$ cat config.mk
export PLATFORM = asap7
export DESIGN_NAME = sha256_msg_feeder
export DESIGN_NICKNAME = d
export VERILOG_FILES = /design/src/rtl/sha256_msg_feeder.sv
export SDC_FILE = /design/constraint.sdc
export NUM_CORES = 1
export LEC_CHECK = 0
export BUFFER_PORTS_ARGS = -buffer_cell BUFx3_ASAP7_75t_R
export CORE_AREA = 1 1 44.8 45
export CORNER = TC
export CTS_CLUSTER_SIZE = 10
export DETAILED_ROUTE_END_ITERATION = 8
export DIE_AREA = 0 0 45.8 46
export GPL_ROUTABILITY_DRIVEN = 0
export MAX_ROUTING_LAYER = M5
export PLACE_DENSITY = 0.56
export SYNTH_ARGS = -nofsm -noshare
export SYNTH_HDL_FRONTEND = slang
export SYNTH_SLANG_ARGS = --single-unit
$ cat constraint.sdc
# times in ps, capacitances in fF
create_clock -name CLK -period 340 [get_ports CLK]
set_clock_uncertainty 5 [all_clocks]
set_input_delay 102 -clock CLK [delete_from_list [all_inputs] [get_ports CLK]]
set_output_delay 102 -clock CLK [all_outputs]
set_load 1 [all_outputs]
$ cat src/rtl/sha256_msg_feeder.sv
// rtl/sha256_msg_feeder.sv - SHA-256 message padder and block sequencer for an external compression core
//
// Takes a big-endian 32-bit word stream (first byte in [31:24]), appends the 0x80
// marker, zero fill and 64-bit bit-length, and hands 512-bit blocks to the compression
// core one at a time. The digest of each block is chained into the next; the digest of
// the length-carrying block is published on hash_out.
//
// Ports:
//   CLK, RST            clock, synchronous active-high reset
//   msg_*               word stream in (valid/ready handshake, last word + byte count)
//   core_start_out      one-cycle start to the compression core
//   core_message_out    current padded block, W0 in [511:480]
//   core_digest_out     chaining value for the current block
//   core_digest_in/core_valid_in  digest returned by the core
//   hash_out/hash_valid_out       final hash and its one-cycle update strobe
//   busy_out            high whenever a message is in flight
module sha256_msg_feeder #(
  parameter int LEN_W = 32
) (
  input  logic         CLK,
  input  logic         RST,
  input  logic         msg_valid_in,
  output logic         msg_ready_out,
  input  logic [31:0]  msg_data_in,
  input  logic         msg_last_in,
  input  logic [2:0]   msg_bytes_in,
  output logic         core_start_out,
  output logic [511:0] core_message_out,
  output logic [255:0] core_digest_out,
  input  logic [255:0] core_digest_in,
  input  logic         core_valid_in,
  output logic [255:0] hash_out,
  output logic         hash_valid_out,
  output logic         busy_out
);

  localparam logic [255:0] H0 = {32'h6a09e667, 32'hbb67ae85, 32'h3c6ef372, 32'ha54ff53a,
                                 32'h510e527f, 32'h9b05688c, 32'h1f83d9ab, 32'h5be0cd19};

  typedef enum logic [2:0] {S_IDLE, S_LOAD, S_PAD, S_START, S_WAIT, S_DONE} state_t;

  state_t           state, state_nxt;
  logic [31:0]      blk [16];
  logic [3:0]       word_idx;
  logic [LEN_W-1:0] byte_cnt;
  logic [255:0]     chain;
  logic             msg_done;     // last message word has been accepted
  logic             pad_pending;  // 0x80 marker still owed (message ended on a word boundary)
  logic             len_hi_done;  // word 14 of this block carries the length high half
  logic             final_blk;    // this block carries the full length field

  logic             xfer;
  logic [2:0]       tail_b;
  logic [31:0]      in_word;
  logic [31:0]      pad_word;
  logic [LEN_W-1:0] byte_inc;
  logic [63:0]      len_bits;

  assign len_bits        = 64'(byte_cnt) << 3;
  assign core_digest_out = chain;

  always_comb begin
    core_message_out = '0;
    for (int i = 0; i < 16; i++) core_message_out[511 - 32*i -: 32] = blk[i];
  end

  // Incoming word after tail masking and marker insertion.
  always_comb begin
    tail_b   = (msg_bytes_in > 3'd4) ? 3'd4 : msg_bytes_in;
    in_word  = msg_data_in;
    byte_inc = LEN_W'(4);
    if (msg_last_in) begin
      byte_inc = LEN_W'(tail_b);
      case (tail_b)
        3'd0:    in_word = 32'h8000_0000;
        3'd1:    in_word = {msg_data_in[31:24], 24'h80_0000};
        3'd2:    in_word = {msg_data_in[31:16], 16'h8000};
        3'd3:    in_word = {msg_data_in[31:8], 8'h80};
        default: in_word = msg_data_in;
      endcase
    end
  end

  // Padding word. Once the marker is placed, word 14 starts the length; word 15
  // completes it only if word 14 of this same block took the high half.
  always_comb begin
    if (pad_pending)                       pad_word = 32'h8000_0000;
    else if (word_idx == 4'd14)            pad_word = len_bits[63:32];
    else if (word_idx == 4'd15 && len_hi_done) pad_word = len_bits[31:0];
    else                                   pad_word = '0;
  end

  always_comb begin
    state_nxt      = state;
    msg_ready_out  = 1'b0;
    core_start_out = 1'b0;
    busy_out       = (state != S_IDLE);
    xfer           = 1'b0;
    case (state)
      S_IDLE, S_LOAD: begin
        msg_ready_out = 1'b1;
        xfer          = msg_valid_in;
        if (msg_valid_in) begin
          if (word_idx == 4'd15)  state_nxt = S_START;
          else if (msg_last_in)   state_nxt = S_PAD;
          else                    state_nxt = S_LOAD;
        end
      end
      S_PAD:   if (word_idx == 4'd15) state_nxt = S_START;
      S_START: begin
        core_start_out = 1'b1;
        state_nxt      = S_WAIT;
      end
      S_WAIT: begin
        if (core_valid_in) begin
          if (final_blk)     state_nxt = S_DONE;
          else if (msg_done) state_nxt = S_PAD;
          else               state_nxt = S_LOAD;
        end
      end
      S_DONE:  state_nxt = S_IDLE;
      default: state_nxt = S_IDLE;
    endcase
  end

  always_ff @(posedge CLK) begin
    if (RST) begin
      state          <= S_IDLE;
      word_idx       <= '0;
      byte_cnt       <= '0;
      chain          <= '0;
      msg_done       <= 1'b0;
      pad_pending    <= 1'b0;
      len_hi_done    <= 1'b0;
      final_blk      <= 1'b0;
      hash_out       <= '0;
      hash_valid_out <= 1'b0;
      for (int i = 0; i < 16; i++) blk[i] <= '0;
    end else begin
      state          <= state_nxt;
      hash_valid_out <= 1'b0;
      case (state)
        S_IDLE, S_LOAD: begin
          if (xfer) begin
            if (state == S_IDLE) chain <= H0;
            blk[word_idx] <= in_word;
            word_idx      <= word_idx + 4'd1;
            byte_cnt      <= byte_cnt + byte_inc;
            if (msg_last_in) begin
              msg_done    <= 1'b1;
              pad_pending <= (tail_b == 3'd4);
            end
          end
        end
        S_PAD: begin
          blk[word_idx] <= pad_word;
          word_idx      <= word_idx + 4'd1;
          if (pad_pending)                         pad_pending <= 1'b0;
          else if (word_idx == 4'd14)              len_hi_done <= 1'b1;
          else if (word_idx == 4'd15 && len_hi_done) final_blk <= 1'b1;
        end
        S_WAIT: begin
          if (core_valid_in) begin
            chain       <= core_digest_in;
            word_idx    <= '0;
            len_hi_done <= 1'b0;
          end
        end
        S_DONE: begin
          hash_out       <= chain;
          hash_valid_out <= 1'b1;
          byte_cnt       <= '0;
          msg_done       <= 1'b0;
          pad_pending    <= 1'b0;
          final_blk      <= 1'b0;
          word_idx       <= '0;
        end
        default: ;
      endcase
    end
  end

endmodule

# [Word level (Yosys, flattened, before mapping)]
# Memories as Yosys holds them, arrays and structs flattened.
# Cells that the tools add are included.
[op_classes] addsub=2 n_lt_le_gt_ge=1 eq_ne=21 muxes=55 n_bitwise=1 n_reduce_logical=21
[op_table] op="$mux 256" n=3
[op_table] op="$pmux 256 s2" n=1
[op_table] op="$mux 32" n=7
[op_table] op="$pmux 32 s4" n=1
[op_table] op="$pmux 32 s2" n=1
[op_table] op="$add 32x32->32" n=1
[op_table] op="$reduce_or 32->1" n=1
[op_table] op="$mux 1" n=24
[op_table] op="$ne 2x2->1 const B" n=10
[op_table] op="$mux 3" n=6
[op_table] op="$pmux 4 s4" n=1
[op_table] op="$eq 3x2->1 const B" n=4
[op_table] op="$mux 4" n=3
[op_table] op="$pmux 3 s4" n=1
[op_table] op="$reduce_and 3->1" n=4
[op_table] op="$reduce_and 4->1" n=3
[op_table] op="$reduce_bool 2->1" n=5
[op_table] op="$eq 3x3->1 const B" n=3
[op_table] op="$eq 4x4->1 const B" n=2
[op_table] op="$pmux 1 s2" n=4
[op_table] op="$eq 3x1->1 const B" n=2
[op_table] op="$logic_not 3->1" n=2
[op_table] op="$mux 2" n=3
[op_table] op="$add 4x1->4 const B" n=1
[op_table] op="other kinds (7)" n=8
[word_totals] ff_bits=556 mem_bits_rw=512 in_bits=296 output_inout_bits=1028 wordCells=112 n_memories=1
[mem_list] name="blk" depth=16 width=32 rd=16 rd_ports_with_merged_regs=0 wr=16 line_no="43" text="logic [31:0] blk [16];"

# [Logic depth before layout (Yosys ltp)]
# Gate-level depths: netlist of run 1.
[depth] depth_word=10 depth_mapped=9 ltp_nobuf=8

# [Worst setup path before layout of run 1]
# Ideal clock, no wire load.
[synth_timing] kind="input-to-reg" startpoint="input msg_last_in" endpoint="register byte_cnt[18]" setup_time_ps=5.7 t_arrival_ps=346.5 required_time_ps=329.3 slack_ps=-17.2 stages=8 path_buffers=2 cell_sequence="BUFx2 > AND3x1 > FAx1 > AO21x1 > AO21x1 > BUFx3 > OR5x1 > AO21x2"
[synth_between] elab_chain_cells=4
[synth_rtl] element="from (decl)" line_no="25" text="input logic msg_last_in,"
[synth_rtl] element="$mux 3" line_no="72" text="if (msg_last_in) begin"
[synth_rtl] element="$add 32x32->32" line_no="148" text="byte_cnt <= byte_cnt + byte_inc;"
[synth_rtl] element="$mux 32" line_no="144" text="if (xfer) begin"
[synth_rtl] element="$pmux 32 s2" line_no="142" text="case (state)"
[synth_rtl] element="to (signal assigned)" line_no="148"
[synth_rtl] element="to (decl)" line_no="45" text="logic [LEN_W-1:0] byte_cnt;"
# Every way passes these cells. The select of a mux whose other input is x is not followed.
# A chain may end at the register's enable or synchronous reset.

==> results of run 1 <==
[layout make-up]
type	instances	area share, %
Inverter	1232	6.53
Clock inverter	5	0.214
Tap cell	406	1.42
Timing Repair Buffer	1786	20.7
Clock buffer	120	6.09
Multi-Input combinational cell	2035	27.6
Sequential cell	1068	37.4
[timing repair]
| item | 4_1_cts | 5_1_grt |
|---|---|---|
| setup buffers | 13 | 36 |
| resized for setup | 20 | 189 |
| gates cloned | 2 | 30 |
| pin swaps | 5 | 112 |
| hold buffers | 79 | 0 |
| hold endpoints to repair | 79 | 0 |
| setup endpoints to repair | 19 | 451 |
[metal layers]
layer  track usage (%)  wire [µm]
M7                   -          0
M6                   -          0
M5                4.44       1380
M4                9.05       4060
M3                25.3      11200
M2                28.1       8900
[per-stage QoR]
stage / area (µm²) / TNS, ps / std cells / util (%)
final: 833 / -8019 / 6652 / 43.5
after global routing: 833 / -12676 / 6652 / 43.5
after CTS: 818 / -166 / 6586 / 42.7
after detailed placement: 757 / -10885 / 6367 / 39.6
after global placement: 757 / -10539 / 6367 / 39.6
after floorplan: 625 / 0 / 4711 / -
[worst min-delay path: cells and delay by family]
| kind | cells | cell delay [ps] |
|---|---|---|
| AOI/OAI and AO/OA | 1 | 14 |
| buffers and inverters | 2 | 22 |
[power by group]
| group | total, mW | switching, mW | internal, mW |
|---|---|---|---|
| clock network | 4.96 | 1.57 | 3.39 |
| logic | 0.964 | 0.503 | 0.461 |
| registers | 3.94 | 0.0529 | 3.89 |
| total | 9.87 | 2.12 | 7.74 |
[cells in the final DEF (no fill, tap or decap), drive strengths merged, types with 2 or more instances in the layout]
cell        n
OR4        24
INV      1234
OR3       173
AND4       13
AOI21       7
AND2      136
OR2        13
AND5       24
AOI221    137
DFFHQN   1068
AO33       30
AND3      103
NOR2       50
AO32        3
NAND2      25
AO21      396
BUF      1906
AO22      376
OA211       6
OA21      305
OA31        4
CKINVDC     3
OAI21     158
OA22       15
AO221       2
OR5        21
NOR3        3
AO31        6
NAND3       2
[flip-flops by register name, summed over array words and instances (netlist names)]
register         count
core_digest_out    256
len_hi_done          1
final_blk            1
blk                512
word_idx             4
hash_valid_out       1
state                3
msg_done             1
byte_cnt            32
hash_out           256
pad_pending          1
[path summary, 6_finish.rpt]
check	from	endpoint	cells after the start
setup reg to reg	state[2]	blk[10][15]	11
hold / removal	core_digest_in[66]	core_digest_out[66]	3
hold reg to reg	core_digest_out[197]	hash_out[197]	2
setup / recovery	state[2]	blk[10][15]	11
[cells by family after synthesis]
group                      Yosys count  share of synthesized area, %
buffers and inverters             1613                          13.6
AOI/OAI and AO/OA                 1441                          27.6
DFF                               1068                          49.9
and+or+nand+nor                    587                          8.83
xor gates and xnor gates             1                        0.0257
adders and majority gates            1                        0.0327
==> results.py, run 1 <==
metrics = {
    "worst_hold_path": {
        "hp-class": "input port to flop",
    },
    "detailed_routing": {
        "drt_wl_total_um": 25500,
        "vias": 52000,
        "drt_first_pass_iters": 4,
        "ant_nets": 0,
        "detail_route.vias_per_cell": 7.81,
        "drt_iter0_drc": 1187,
        "drc_errors": 0,
        "avgRoutedWirePerCell_um": 3.84,
    },
    "timing": {
        "hold_ws_ps": 17.2,
        "slew_viol_final": 8,
        "rsz0062_at_grt": "yes",
        "fmax_mhz": 2690,
        "relSlewSlack_pct": -0.831,
        "tightest_slew_ps": 323,
        "fin_ws_ps": -31.9,
        "min_period_ps": 372,
        "hold_viol_final": 0,
        "fin_crit_sh_pct": 109,
        "setup-violations-final": 640,
    },
    "global_routing": {
        "first_global_vias": 43600,
        "grt_max_degree": 131,
        "grt.overflow.total": 0,
        "track_usage_pct": 17.6,
        "grt_pass1_wl_um": 33200,
    },
    "logic_synthesis": {
        "synthTopCellsByCount": "INVx1 (1,226), DFFHQNx1 (1,068), AO22x1 (376)",
        "synth-seq-area-share_pct": 49.9,
        "yosys_warnings": 1,
        "synth_nets": 5008,
        "async_reset_ff_share_pct": 0,
        "yosysMostFrequentCell": "INVx1",
        "synth_cell_types": 42,
        "syn_inst": 4711,
        "avgSynthCellArea_um2": 0.133,
        "synth.area.top_cells": "DFFHQNx1 (50%), INVx1 (8.6%), AO22x1 (7.9%)",
        "yosys_register_bits": 1068,
        "synth_largest_area_cell": "DFFHQNx1",
        "synthFlopType": "DFFHQNx1",
        "syn_area_um2": 624,
        "synth.top_cell.area_share_pct": 49.9,
    },
    "floorplan": {
        "coreArea_mm2": 0.00191,
        "die_w_um": 45.8,
        "start_util_pct": 32.6,
        "dieArea_mm2": 0.00211,
        "fp.dieH_um": 46,
        "row_count": 162,
        "io_pins": 1324,
    },
    "cells_and_area": {
        "drive_above_1_share_pct": 40.2,
        "final_nets": 6536,
        "fillCellCount": 9201,
        "seq_area_um2": 311,
        "antenna_cells": 0,
        "syn_to_final_growth_pct": 33.3,
        "multi_input_area_um2": 230,
    },
    "outcome": {
        "violations": "max-slew violations, negative setup slack",
        "run_status": "finished with violations",
    },
    "clocking": {
        "cts_num_sinks": 1068,
        "cts-root-buf": "BUFx16f",
        "clock_path_buffers": 3,
        "cts_tree": "built",
        "worstSkewPairLatency_ps": 109,
        "numCtsBuffers": 116,
        "path_clk_slew_ps": 12,
        "htreeDepth": 3,
    },
    "pwr": {
        "ir_drop_mv": 7.06,
        "finalPower_mw": 9.87,
        "cellPowerDensity_mw_per_mm2": 11900,
        "p_leak_nw": 939,
    },
    "critical_path": {
        "crit_path_start_kind": "flop",
        "worstPathMaxFanout": 6,
        "crit_chain": "BUFx3, BUFx6f, BUFx12f, BUFx6f, AND5x2, BUFx3, BUFx6f, AO33x2, BUFx12f, BUFx6f, OA21x2",
        "arrival_ps": 461,
        "critical_path_buf_inv_count": 8,
        "ff2ff_setup_slack_ps": -32,
        "crit_path_end_kind": "flop",
        "critPathSlowestCell": "DFFHQNx2",
        "cp_common_cell": "BUFx6f",
        "worstPathRequired_ps": 429,
        "cp_top_family": "buffers and inverters",
        "critPathKind": "flop to flop",
        "slowest_delay_ps": 65,
    },
    "job": {
        "maxCapViolCount": 0,
    },
    "placed_design": {
        "dp_hpwl_um": 19000,
        "port-buffer-count": 1323,
        "dp_slack_ps": -36.6,
    },
}
No activity file was read; power rests on OpenSTA's default activity.
==> run 2: changes to the inputs <==
--- a/config.mk
+++ b/config.mk
@@ -13,7 +13,7 @@
 export DIE_AREA = 0 0 45.8 46
 export GPL_ROUTABILITY_DRIVEN = 0
 export MAX_ROUTING_LAYER = M5
-export PLACE_DENSITY = 0.56
+export PLACE_DENSITY = 0.54
 export SYNTH_ARGS = -nofsm -noshare
 export SYNTH_HDL_FRONTEND = slang
 export SYNTH_SLANG_ARGS = --single-unit
==> constraint.sdc (replaced) <==
# times in ps, capacitances in fF
create_clock -name CLK -period 370 [get_ports CLK]
set_clock_uncertainty 5 [all_clocks]
set_input_delay 111 -clock CLK [delete_from_list [all_inputs] [get_ports CLK]]
set_output_delay 111 -clock CLK [all_outputs]
set_load 1 [all_outputs]
==> run 2 against run 1 <==
Net effect: the flow finishes with violations (negative setup slack); non-clock buffer count fell by 212; first-iteration DRC count shrank 16%; register-to-register slack better by 43 ps; highest routed layer unchanged.
==> results.py, run 2 (synthesis gave the netlist of run 1 again) <==
metrics = {
    "outcome": {
        "run_status": "finished with violations",
        "violations": "negative setup slack",
    },
    "floorplan": {
        "io_pins": 1324,
        "fp.dieH_um": 46,
        "coreArea_mm2": 0.00191,
        "dieArea_mm2": 0.00211,
        "row_count": 162,
        "die_w_um": 45.8,
        "start_util_pct": 32.6,
    },
    "worst_hold_path": {
        "hp-class": "input port to flop",
    },
    "clocking": {
        "htreeDepth": 3,
        "numCtsBuffers": 116,
        "worstSkewPairLatency_ps": 107,
        "path_clk_slew_ps": 12,
        "cts_num_sinks": 1068,
        "cts-root-buf": "BUFx16f",
        "clock_path_buffers": 3,
        "cts_tree": "built",
        "hold_buffers": 0,
    },
    "placed_design": {
        "dpl_cell_area_um2": 749,
        "port-buffer-count": 1323,
        "dp_hpwl_um": 18500,
    },
    "critical_path": {
        "critPathKind": "flop to output port",
        "crit_path_end_kind": "output port",
        "worstPathMaxFanout": 7,
        "ff2ff_setup_slack_ps": 11,
        "arrival_ps": 255,
        "worstPathRequired_ps": 254,
        "crit_path_start_kind": "flop",
    },
    "pwr": {
        "p_clk_share_pct": 50.9,
        "finalPower_mw": 8.95,
        "power_switching_mw": 1.92,
        "power_frac_comb_pct": 8.6,
        "cellPowerDensity_mw_per_mm2": 11100,
        "p_leak_nw": 890,
        "ir_drop_mv": 6.59,
        "sw_frac_of_total_pct": 21.4,
        "p_int_mw": 7.04,
        "seq_power_share_pct": 40.5,
    },
    "detailed_routing": {
        "drt_wl_total_um": 24400,
        "drc_errors": 0,
        "vias": 50000,
        "detail_route.vias_per_cell": 7.77,
        "drt_first_pass_iters": 4,
        "drt_iter0_drc": 1003,
        "ant_nets": 0,
        "avgRoutedWirePerCell_um": 3.79,
    },
    "timing": {
        "fmax_mhz": 2700,
        "rsz0062_at_grt": "yes",
        "fin_crit_sh_pct": 100,
        "setup-violations-final": 2,
        "tightest_slew_ps": 258,
        "hold_ws_ps": 19.9,
        "fin_ws_ps": -0.885,
        "slew_viol_final": 0,
        "hold_viol_final": 0,
        "relSlewSlack_pct": 19.2,
        "min_period_ps": 371,
    },
    "global_routing": {
        "grt_max_degree": 105,
        "grt_use_m4_pct": 8.80,
        "use_m2_pct": 27.9,
        "first_global_vias": 42700,
        "grt_busiest_layer": "M2",
        "grt_use_m3_pct": 25.1,
        "grt_pass1_wl_um": 32700,
        "track_usage_pct": 17.3,
        "grt.overflow.total": 0,
    },
    "cells_and_area": {
        "drive_above_1_share_pct": 37.5,
        "top_register": "blk",
        "largest_register_ff_count": 512,
        "final_nets": 6319,
        "layout_commonest_cell": "BUFx3",
        "antenna_cells": 0,
        "final_area_um2": 805,
        "final_cell_mix": "BUFx3 (1,448), INVx1 (1,225), DFFHQNx1 (1,066), AO22x1 (376), AO21x1 (372)",
        "syn_to_final_growth_pct": 28.9,
    },
    "job": {
        "maxCapViolCount": 0,
    },
}
[run 2: cell count changes in the layout (fill, tap and decap cells not counted), sizes merged]
cell   before   now
BUF      1906  1693
OA22       15    14
AO21      396   395
AO33       30    28
AOI21       7     6
[run 2: path summary, 6_finish.rpt]
check                             from             endpoint  depth (start not counted)
setup / recovery              state[2]       core_start_out                          4
hold / removal      core_digest_in[55]  core_digest_out[55]                          3
setup reg to reg              state[2]           blk[7][28]                          9
hold reg to reg   core_digest_out[197]        hash_out[197]                          2
[run 2: layer usage]
| layer | wire length [µm] | share of wire [%] |
|---|---|---|
| M7 | 0 | 0 |
| M6 | 0 | 0 |
| M5 | 1160 | 4.7 |
| M4 | 3750 | 15 |
| M3 | 10800 | 44 |
| M2 | 8700 | 36 |
[run 2: what timing repair did]
action	CTS	global route
gates cloned	0	1
gates resized for setup	6	18
endpoints found under the setup margin	3	17
setup buffers	9	6
pin swaps	2	1
endpoints found under the hold margin	0	0
[run 2: worst max-delay path, cell delays in order (launching register included)]
cell      delay, ps
DFFHQNx2         65
BUFx3            25
BUFx6f           20
AND3x4           26
BUFx6f           18
[run 2: power groups by stage]
stage | combinational [mW] | sequential, mW | clock, mW
CTS | 0.764 | 3.62 | 4.59
detailed placement | 0.755 | 3.71 | 0
finish | 0.769 | 3.62 | 4.56
floorplan | 0.418 | 3.71 | 0
global placement | 0.755 | 3.71 | 0
global route | 0.801 | 3.62 | 4.71
[run 2: area by class of cell]
cell class / count / area, µm²
fill: 9314 / 1110
clock inverter: 5 / 1.84
sequential: 1068 / 311
tap: 406 / 11.8
multi-input combinational: 2030 / 228
inverter: 1232 / 54.2
clock buffer: 119 / 50.7
timing repair buffer: 1574 / 147
[run 2: stage by stage]
step / setup TNS (ps) / util, % / instances / worst slack [ps]
after floorplan: 0 / - / 4711 / 3.80
after global placement: -163 / 39.2 / 6293 / -15.9
after detailed placement: -351 / 39.2 / 6293 / -13.6
after CTS: -50.8 / 42.0 / 6426 / -22.7
after global routing: -75.1 / 42.1 / 6434 / -23.2
final: -1.08 / 42.1 / 6434 / -0.885
